==> src/rtl/adder_share_arb.sv <==
// Shared-adder arbiter: grants one of two requesters per cycle, adds its operands and
// holds the (ADDR_W+1)-bit result in a single-entry valid/ready output register.
module adder_share_arb #(
  parameter int unsigned ADDR_W = 64,
  parameter bit          RR_EN  = 1'b1
) (
  input  logic              i_clk,
  input  logic              i_rst,
  input  logic              i_req0_valid,
  output logic              o_req0_ready,
  input  logic [ADDR_W-1:0] i_req0_a,
  input  logic [ADDR_W-1:0] i_req0_b,
  input  logic              i_req1_valid,
  output logic              o_req1_ready,
  input  logic [ADDR_W-1:0] i_req1_a,
  input  logic [ADDR_W-1:0] i_req1_b,
  output logic              o_res_valid,
  input  logic              i_res_ready,
  output logic [ADDR_W-1:0] o_res_sum,
  output logic              o_res_carry,
  output logic              o_res_id
);

  typedef enum logic {StEmpty, StFull} out_state_e;

  out_state_e        state_q, state_d;
  logic              rr_last_q, rr_last_d;
  logic [ADDR_W-1:0] sum_q, sum_d;
  logic              carry_q, carry_d;
  logic              id_q, id_d;

  logic              can_accept;
  logic              gnt0, gnt1;
  logic              accept;
  logic [ADDR_W-1:0] op_a, op_b;
  logic [ADDR_W:0]   sum_full;

  // Grant selection and operand mux; a FULL stage only frees up when the consumer takes it.
  always_comb begin
    can_accept = (state_q == StEmpty) || i_res_ready;
    gnt0       = 1'b0;
    gnt1       = 1'b0;
    if (i_req0_valid && i_req1_valid) begin
      // rr_last_q is the last requester served; the other one goes next
      if (RR_EN && !rr_last_q) begin
        gnt1 = 1'b1;
      end else begin
        gnt0 = 1'b1;
      end
    end else begin
      gnt0 = i_req0_valid;
      gnt1 = i_req1_valid;
    end
    accept   = can_accept && (gnt0 || gnt1);
    op_a     = gnt1 ? i_req1_a : i_req0_a;
    op_b     = gnt1 ? i_req1_b : i_req0_b;
    sum_full = {1'b0, op_a} + {1'b0, op_b};
  end

  // Next-state for the output stage and round-robin pointer.
  always_comb begin
    state_d   = state_q;
    rr_last_d = rr_last_q;
    sum_d     = sum_q;
    carry_d   = carry_q;
    id_d      = id_q;
    if (accept) begin
      state_d   = StFull;
      rr_last_d = gnt1;
      sum_d     = sum_full[ADDR_W-1:0];
      carry_d   = sum_full[ADDR_W];
      id_d      = gnt1;
    end else if (i_res_ready) begin
      // Result consumed with nothing new to replace it; data bits simply hold
      state_d = StEmpty;
    end
  end

  // State registers; reset points rr_last at requester 1 so requester 0 wins first.
  always_ff @(posedge i_clk or posedge i_rst) begin
    if (i_rst) begin
      state_q   <= StEmpty;
      rr_last_q <= 1'b1;
      sum_q     <= '0;
      carry_q   <= 1'b0;
      id_q      <= 1'b0;
    end else begin
      state_q   <= state_d;
      rr_last_q <= rr_last_d;
      sum_q     <= sum_d;
      carry_q   <= carry_d;
      id_q      <= id_d;
    end
  end

  // Readies are gated by reset so nothing is reported accepted while i_rst is high.
  always_comb begin
    o_req0_ready = can_accept && gnt0 && !i_rst;
    o_req1_ready = can_accept && gnt1 && !i_rst;
    o_res_valid  = (state_q == StFull);
    o_res_sum    = sum_q;
    o_res_carry  = carry_q;
    o_res_id     = id_q;
  end

endmodule

==> config.mk <==
export PLATFORM = asap7
export DESIGN_NAME = adder_share_arb
export DESIGN_NICKNAME = d
export VERILOG_FILES = /design/src/rtl/adder_share_arb.sv
export SDC_FILE = /design/constraint.sdc
export NUM_CORES = 1
export LEC_CHECK = 0
export ABC_AREA = 1
export BUFFER_PORTS_ARGS = -buffer_cell BUFx2_ASAP7_75t_R
export CAP_MARGIN = 20
export CORE_ASPECT_RATIO = 1.5
export CORE_UTILIZATION = 59
export CORNER = BC
export CTS_BUF_LIST = BUFx16f_ASAP7_75t_R
export DETAILED_ROUTE_END_ITERATION = 10
export PLACE_DENSITY = 0.93
export SYNTH_ARGS = -nofsm -noshare
export SYNTH_HDL_FRONTEND = slang
export SYNTH_SLANG_ARGS = --single-unit
==> constraint.sdc <==
# times in ps, capacitances in fF
create_clock -name i_clk -period 440 [get_ports i_clk]
set_clock_uncertainty 5 [all_clocks]
set_input_delay 0 -clock i_clk [delete_from_list [all_inputs] [get_ports i_clk]]
set_output_delay 0 -clock i_clk [all_outputs]
set_load 1 [all_outputs]
==> flow_summary.ini, run 1 <==
[clock_tree]
cts.sinks = 68
cts_setup_buffers = 0
cts_tree = done
ctsRootBufferMaster = BUFx16f
path_clk_slew_ps = 8
cts_hold_buf = 4
clockBufferDepth = 2
clk_latency_ps = 38
htreeDepth = 3
cts_made_buffers = 9
cts_resized = 0

[cells_and_area]
fin_nets = 2873
num-fill-cells = 1932
area_delta_synth_final_pct = 14.1
post_route_cells_drive_above_1_share_pct = 24.2
diodes = 0

[routing]
drtIter0Drc = 298
drtPass1Iterations = 6
vias = 19600
final_antenna_net_count = 0
wirelength_um = 6150
drc_errors = 0
vias_per_cell = 7.00
wl_per_cell_um = 2.20

[run]
drv_cap = 0

[floorplan]
initial_core_util_pct = 59.7
dieArea_sq_um = 476
die_x_um = 18.1
fp.dieH_um = 26.2
rows = 89
io_pins = 330
core_sq_um = 387

[yosys]
synth_cell_types = 31
netlist_area_sq_um = 231
synth_top_cell_by_area = NAND2x1
ys_warn_count = 1
synth-main-ff-cell = DFFASRHQNx1
synth_top_area_share_pct = 20.9
synth_area_leaders = NAND2x1, OAI21x1, DFFASRHQNx1, AOI21x1, NOR2x1
synth_cells = 2223
ys_ff_latch = 68
synthTopCellsByCount = NAND2x1, INVx1, OAI21x1
seq_area_frac_synth_pct = 11.2
async_flop_share_pct = 100
syn_area_per_cell_sq_um = 0.104
synthMostInstantiatedCell = NAND2x1

[grt]
grt_max_degree = 69
overflow = 0
grtUsageTotal_pct = 15.7
grt_pass1_wl_um = 9420
grt_pass1_vias = 18900

[critical_path]
max_stage_delay_ps = 47
critPathRequiredTime_ps = 457
worstSetupPathType = reg2reg
path_cells = INVx1 -> AOI21x1 -> BUFx6f -> BUFx3 -> NAND2x1 -> NAND2x1 -> XOR2x2 -> NAND2x1 -> INVx2 -> NAND2x1 -> NOR2x1 -> NAND2x1 -> AOI21x1 -> NOR2x1 -> XOR2x2 -> AO21x1
crit_slowest_cell = DFFASRHQNx1
end_kind = flop
crit_fanout = 16
cp-start-kind = flop
crit_top_cell = NAND2x1
critPathArrivalTime_ps = 412

[placement]
gp_congestion = 0.695
place.port_buffers = 329
hpwl_um = 5660

[hold_path]
hold_class = in2reg

[status]
run_status = finished, final reports clean

[timing]
relSlewSlack_pct = 24.8
hold_violations = 0
fin_crit_sh_pct = 89.8
max_freq_mhz = 2530
finalCriticalPeriod_ps = 395
worst_slew_pin_slew_ps = 241
setup_violations = 0
rsz0062_at_grt = false
tns_ps = 0
finalMaxSlewViolations = 0

[pwr]
power.total_mw = 3.08
p_leak_nw = 153
powerDensity_nw_per_um2 = 11700
ir_drop_v = 0.00742
worst max-delay path: cells and delay by family (launching register included):
kind | cells | cell delay [ps]
AO/OA/AOI/OAI | 3 | 43
XOR/XNOR | 2 | 61
buffers and inverters | 4 | 78
flip-flops | 1 | 47
AND/OR/NAND/NOR | 7 | 126
cell usage in the layout (no fill, tap or decap), drive strengths merged:
master     netlist  routed
AND2            29      29
AND3            30      30
AO21            37      37
AO221            1       1
AO32             1       1
AOI21          203     203
AOI211           1       1
AOI22            2       2
BUF             48     367
DFFASRHQN       68      68
FA               1       1
INV            422     428
NAND2          592     592
NAND3           13      13
NOR2           261     261
NOR3             8       8
OA21             6       6
OA221            1       1
OAI21          354     354
TIEHI            1      68
XNOR2           50      50
XOR2            94      94
layer usage:
layer | global-route usage [%] | share of wire [%] | wire length [um] | up-vias
M7 | 0 | 0 | 0 | -
M5 | 6.72 | 7.3 | 450 | 6
M3 | 33.0 | 50 | 3060 | 1506
M2 | 31.6 | 30 | 1850 | 10100
M6 | 0 | 0.11 | 7 | 0
M4 | 4.87 | 13 | 786 | 337
M1 | - | - | - | 7569
cells by family after synthesis:
group           Yosys count  synth area share, %
simple gates            933                 37.9
compound gates          606                 30.2
buf+inv                 470                 10.6
xor+xnor                144                 10.0
flops                    68                 11.2
fa+ha+maj                 1               0.0885
other cells               1               0.0190
worst paths after layout:
| kind | from | endpoint | slack (ps) | depth (start not counted) |
|---|---|---|---|---|
| min | i_res_ready | o_res_valid | 3 | 5 |
| min in group asynchronous | i_rst | o_res_sum[17] | 13 | 2 |
| max | rr_last_q | o_res_sum[27] | 45 | 16 |
| max in group asynchronous | i_rst | rr_last_q | 323 | 2 |
| min reg2reg | o_res_sum[23] | o_res_sum[23] | 35 | 1 |
| max reg2reg | rr_last_q | o_res_sum[27] | 45 | 16 |
stage by stage:
| stage | instances | cell area [sq um] | util, % | hold slack [ps] | worst slack (ps) |
|---|---|---|---|---|---|
| floorplan | 2290 | 234 | - | 1.15 | 96.1 |
| global placement | 2774 | 260 | 67.2 | 17.7 | 68.8 |
| global route | 2793 | 263 | 68.1 | 2.16 | 35.8 |
| CTS | 2793 | 263 | 68.1 | 0.510 | 53.1 |
| detailed placement | 2774 | 260 | 67.2 | 17.4 | 59.8 |
| finish | 2793 | 263 | 68.1 | 2.51 | 45.1 |
power by group:
part | switching [mW] | leakage [nW] | internal [mW]
sequential | 0.0381 | 7.90 | 0.401
combinational | 1.47 | 142 | 0.875
clock | 0.104 | 3.10 | 0.189
total | 1.61 | 153 | 1.46
final cells by class:
| cell class | count | area, sq um | share of cell area (%) |
|---|---|---|---|
| tie | 68 | 2.97 | 1.13 |
| timing repair buffer | 358 | 26.9 | 10.2 |
| clock buffer | 9 | 2.89 | 1.10 |
| inverter | 422 | 18.6 | 7.08 |
| multi-input combinational | 1684 | 181 | 68.6 |
| sequential | 68 | 25.8 | 9.79 |
| tap | 178 | 5.19 | 1.97 |
| clock inverter | 6 | 0.321 | 0.122 |
flip-flops by register name, summed over array words and instances (netlist names):
signal and flops:
o_res_id 1, o_res_carry 1, o_res_valid 1, rr_last_q 1, o_res_sum 64
Note: power is estimated with default switching activity, not from simulation.
==> inputs of run 2 (changes only) <==
GPL_TIMING_DRIVEN = 0   (was not set)
==> flow_summary.ini, run 2 (synthesis gave the netlist of run 1 again) <==
[placement]
hpwl_um = 5990
dpl_worst_slack_ps = 49.9
gp_congestion = 0.704
place.port_buffers = 329
placed_cell_area_sq_um = 263

[critical_path]
critPathArrivalTime_ps = 418
r2r_start = rr_last_q
worstSetupPathType = reg2reg
cp-endpoint = o_res_sum[28]
crit_fanout = 10
reg2reg_depth = 15
end_kind = flop
crit_start = rr_last_q
timing.rr.end = o_res_sum[28]
critPathRequiredTime_ps = 457
r2r_slack_ps = 39
cp-start-kind = flop

[floorplan]
fp.dieH_um = 26.2
die_x_um = 18.1
core_sq_um = 387
dieArea_sq_um = 476
io_pins = 330
initial_core_util_pct = 59.7
rows = 89

[timing]
worst_slew_pin_slew_ps = 91.8
finalCriticalPeriod_ps = 401
finalWorstSetupSlack_ps = 39.4
setup_violations = 0
finalMaxSlewViolations = 0
max_freq_mhz = 2500
fin_crit_sh_pct = 91.1
rsz0062_at_grt = false
tns_ps = 0
hold_violations = 0
relSlewSlack_pct = 71.3

[clock_tree]
cts_setup_buffers = 0
clk_latency_ps = 37
cts_resized = 0
cts_tree = done
path_clk_slew_ps = 8
cts_made_buffers = 9
clockBufferDepth = 2
cts.sinks = 68
htreeDepth = 3
cts_hold_buf = 7
ctsRootBufferMaster = BUFx16f

[routing]
wl_per_cell_um = 2.30
drtIter0Drc = 214
vias_per_cell = 7.01
vias = 19800
drc_errors = 0
final_antenna_net_count = 0
drtPass1Iterations = 4
wirelength_um = 6500

[cells_and_area]
area_delta_synth_final_pct = 15.7
final_cell_mix = NAND2x1, INVx1, OAI21x1
diodes = 0
final_common_cell = NAND2x1
design_area_sq_um = 267
num-fill-cells = 1942
fin_nets = 2900
post_route_cells_drive_above_1_share_pct = 25.1
largest_reg_flops = 64
seqCellArea_sq_um = 25.8
final_util_pct = 69.0
multi_input_area_sq_um = 181

[hold_path]
hold_path_depth = 6
hold_class = in2reg

[pwr]
ir_drop_v = 0.00733
power.total_mw = 3.11
powerDensity_nw_per_um2 = 11700
p_leak_nw = 156

[grt]
overflow = 0
grtUsageTotal_pct = 16.6
grt_pass1_wl_um = 9800
grt_pass1_vias = 19300
grt_max_degree = 43

[run]
drv_cap = 0

[status]
run_status = finished, final reports clean
## run 2: metrics by stage
stage	hold WS [ps]	instances
after CTS	0.707	2821
after global placement	15.8	2797
after global routing	4.20	2821
after floorplan	1.15	2290
final	4.26	2821
after detailed placement	16.3	2798
## run 2: worst min path at each step
stage / from / end / slack (ps)
floorplan: i_rst / o_req0_ready / 1
global placement: i_res_ready / o_res_valid / 16
detailed placement: i_res_ready / o_res_valid / 16
CTS: i_req1_b[0] / o_res_sum[0] / 0.7
global route: i_req0_b[0] / o_res_sum[0] / 4
finish: i_req1_b[0] / o_res_sum[0] / 4
## run 2: final cells by class
cell class | instances | area share, %
multi-input cells | 1684 | 67.6
inverters | 422 | 6.98
repair buffers | 337 | 9.29
tie cells | 68 | 1.11
clock inverters | 7 | 0.164
clock buffers | 9 | 1.08
plain buffers | 48 | 2.16
flip-flops and latches | 68 | 9.65
well taps | 178 | 1.94
## run 2: power breakdown
group	total [mW]	leakage [nW]	internal (mW)	switching [mW]
clock network	0.298	3.20	0.191	0.108
logic	2.38	145	0.897	1.48
registers	0.438	7.90	0.400	0.0379
## run 2: routing by layer
metal	wire, um	up-vias	share of wire [%]	GRT usage (%)
M1	-	7624	-	-
M7	0	-	0	0
M4	813	331	13	4.29
M5	489	0	7.5	7.66
M3	3280	1495	50	35.6
M2	1910	10300	29	32.9
M6	0	0	0	0
## run 2: critical path, cell delays in order (launching register included)
cell and delay [ps]:
DFFASRHQNx1 47, OAI21x1 20, BUFx6f 24, BUFx4f 21, BUFx3 33, NAND2x1 12, AND2x2 22, FAx1 27
NAND2x1 23, AOI21x1 13, NAND2x1 22, AOI21x1 26, NAND2x2 20, NAND2x1 9, XOR2x2 24, AO21x1 13
==> inputs of run 3 (changes only) <==
SETUP_SLACK_MARGIN = 40.0   (was not set)
==> flow_summary.ini, run 3 (synthesis gave the netlist of run 1 again) <==
[status]
run_status = finished, final reports clean

[clock_tree]
clk_latency_ps = 37
path_clk_slew_ps = 8
ctsRootBufferMaster = BUFx16f
clockBufferDepth = 2
htreeDepth = 3
cts_made_buffers = 9
cts.sinks = 68
cts_tree = done

[pwr]
powerDensity_nw_per_um2 = 11700
p_leak_nw = 157
ir_drop_v = 0.00733

[floorplan]
fp.dieH_um = 26.2
io_pins = 330
die_x_um = 18.1
dieArea_sq_um = 476
initial_core_util_pct = 59.7
rows = 89
core_sq_um = 387

[hold_path]
holdCritStartpoint = i_req1_b[0]
hold_class = in2reg
hold_path_depth = 6
whs_endpoint = o_res_sum[0]

[critical_path]
critPathRequiredTime_ps = 457
r2r_slack_ps = 52
critPathArrivalTime_ps = 405
reg2reg_depth = 15
crit_fanout = 10
worstSetupPathType = reg2reg
cp-start-kind = flop
crit_slowest_cell = DFFASRHQNx1
max_stage_delay_ps = 47
timing.rr.end = o_res_sum[28]
crit_top_cell = NAND2x1
r2r_start = rr_last_q
end_kind = flop
path_cells = OAI21x1 -> BUFx6f -> BUFx4f -> BUFx6f -> NAND2x1 -> AND2x2 -> FAx1 -> NAND2x1 -> AOI21x1 -> NAND2x2 -> AOI21x1 -> NAND2x2 -> NAND2x1 -> XOR2x2 -> AO21x1

[cells_and_area]
post_route_cells_drive_above_1_share_pct = 25.2
final_cell_mix = NAND2x1, INVx1, OAI21x1
final_common_cell = NAND2x1
diodes = 0
area_delta_synth_final_pct = 15.8
final_util_pct = 69.1
num-fill-cells = 1940
largest_reg_flops = 64
fin_nets = 2901

[routing]
drtIter0Drc = 203
wirelength_um = 6500
vias = 19800
vias_per_cell = 7.01
final_antenna_net_count = 0
drc_errors = 0
wl_per_cell_um = 2.30
drtPass1Iterations = 5

[timing]
setup_violations = 0
rsz0062_at_grt = false
tns_ps = 0
fin_crit_sh_pct = 88.3
relSlewSlack_pct = 71.4
finalCriticalPeriod_ps = 388
worst_slew_pin_slew_ps = 91.7
max_freq_mhz = 2580
hold_violations = 0
finalMaxSlewViolations = 0

[grt]
grt_pass1_wl_um = 9800
grtUsageTotal_pct = 16.6
grt_max_degree = 43
grt_pass1_vias = 19300
overflow = 0

[run]
drv_cap = 0

[placement]
place.port_buffers = 329
gp_congestion = 0.704
hpwl_um = 5990
==> run 3: changes by cell type in the layout (fill, tap and decap cells not counted), sizes merged <==
cell and delta:
BUF +1
==> run 3: worst max-delay path by stage <==
stage          startpoint             to  slack (ps)  depth (start not counted)
4_1_cts         rr_last_q  o_res_sum[28]          47                         15
3_5_place_dp    rr_last_q  o_res_sum[28]          50                         15
5_1_grt         rr_last_q  o_res_sum[54]          40                         16
3_3_place_gp    rr_last_q  o_res_sum[28]          54                         15
2_1_floorplan   rr_last_q  o_res_sum[32]          96                         17
6_report        rr_last_q  o_res_sum[28]          52                         15
==> run 3: area by class of cell <==
cell class | instances | area, sq um | area share, %
sequential | 68 | 25.8 | 9.65
tie | 68 | 2.97 | 1.11
clock buffer | 9 | 2.89 | 1.08
tap | 178 | 5.19 | 1.94
multi-input combinational | 1684 | 181 | 67.6
timing repair buffer | 338 | 24.9 | 9.32
inverter | 422 | 18.6 | 6.97
buffer | 48 | 5.85 | 2.19
clock inverter | 7 | 0.437 | 0.164
==> run 3: per-layer routing <==
metal | global-route usage, % | wire length, um | vias to the layer above
M7 | 0 | 0 | -
M2 | 32.9 | 1920 | 10300
M6 | 0 | 5 | 0
M5 | 7.66 | 490 | 4
M4 | 4.29 | 801 | 336
M3 | 35.6 | 3280 | 1480
M1 | - | - | 7626
==> run 3: worst max-delay path: cells and delay by family, from the launching register on <==
kind	cells	cell delay, ps
compound gates	4	83
xor+xnor	1	25
fa+ha+maj	1	32
buf+inv	3	70
flops	1	47
simple gates	6	86
==> run 3: what timing repair did <==
action                                 in CTS  in global routing
setup buffers                               0                  1
setup endpoints to repair                   0                 15
endpoints found under the hold margin      28                  0
hold buffers                                7                  0
resized for setup                           0                  4
==> run 3: report_power, final <==
part | internal [mW] | switching, mW
sequential | 0.400 | 0.0380
clock | 0.191 | 0.108
combinational | 0.898 | 1.48
==> run 3: through the flow <==
stage                     hold slack, ps  total power, mW  cell area (sq um)  setup slack [ps]  instances
after floorplan                     1.15             2.36                234              96.1       2290
after global placement              15.8             2.77                263              54.5       2797
after detailed placement            16.3             2.80                263              49.9       2798
after CTS                          0.707             3.10                267              46.9       2821
after global routing                4.20             3.22                267              40.0       2822
final                               3.83             3.12                267              51.7       2822
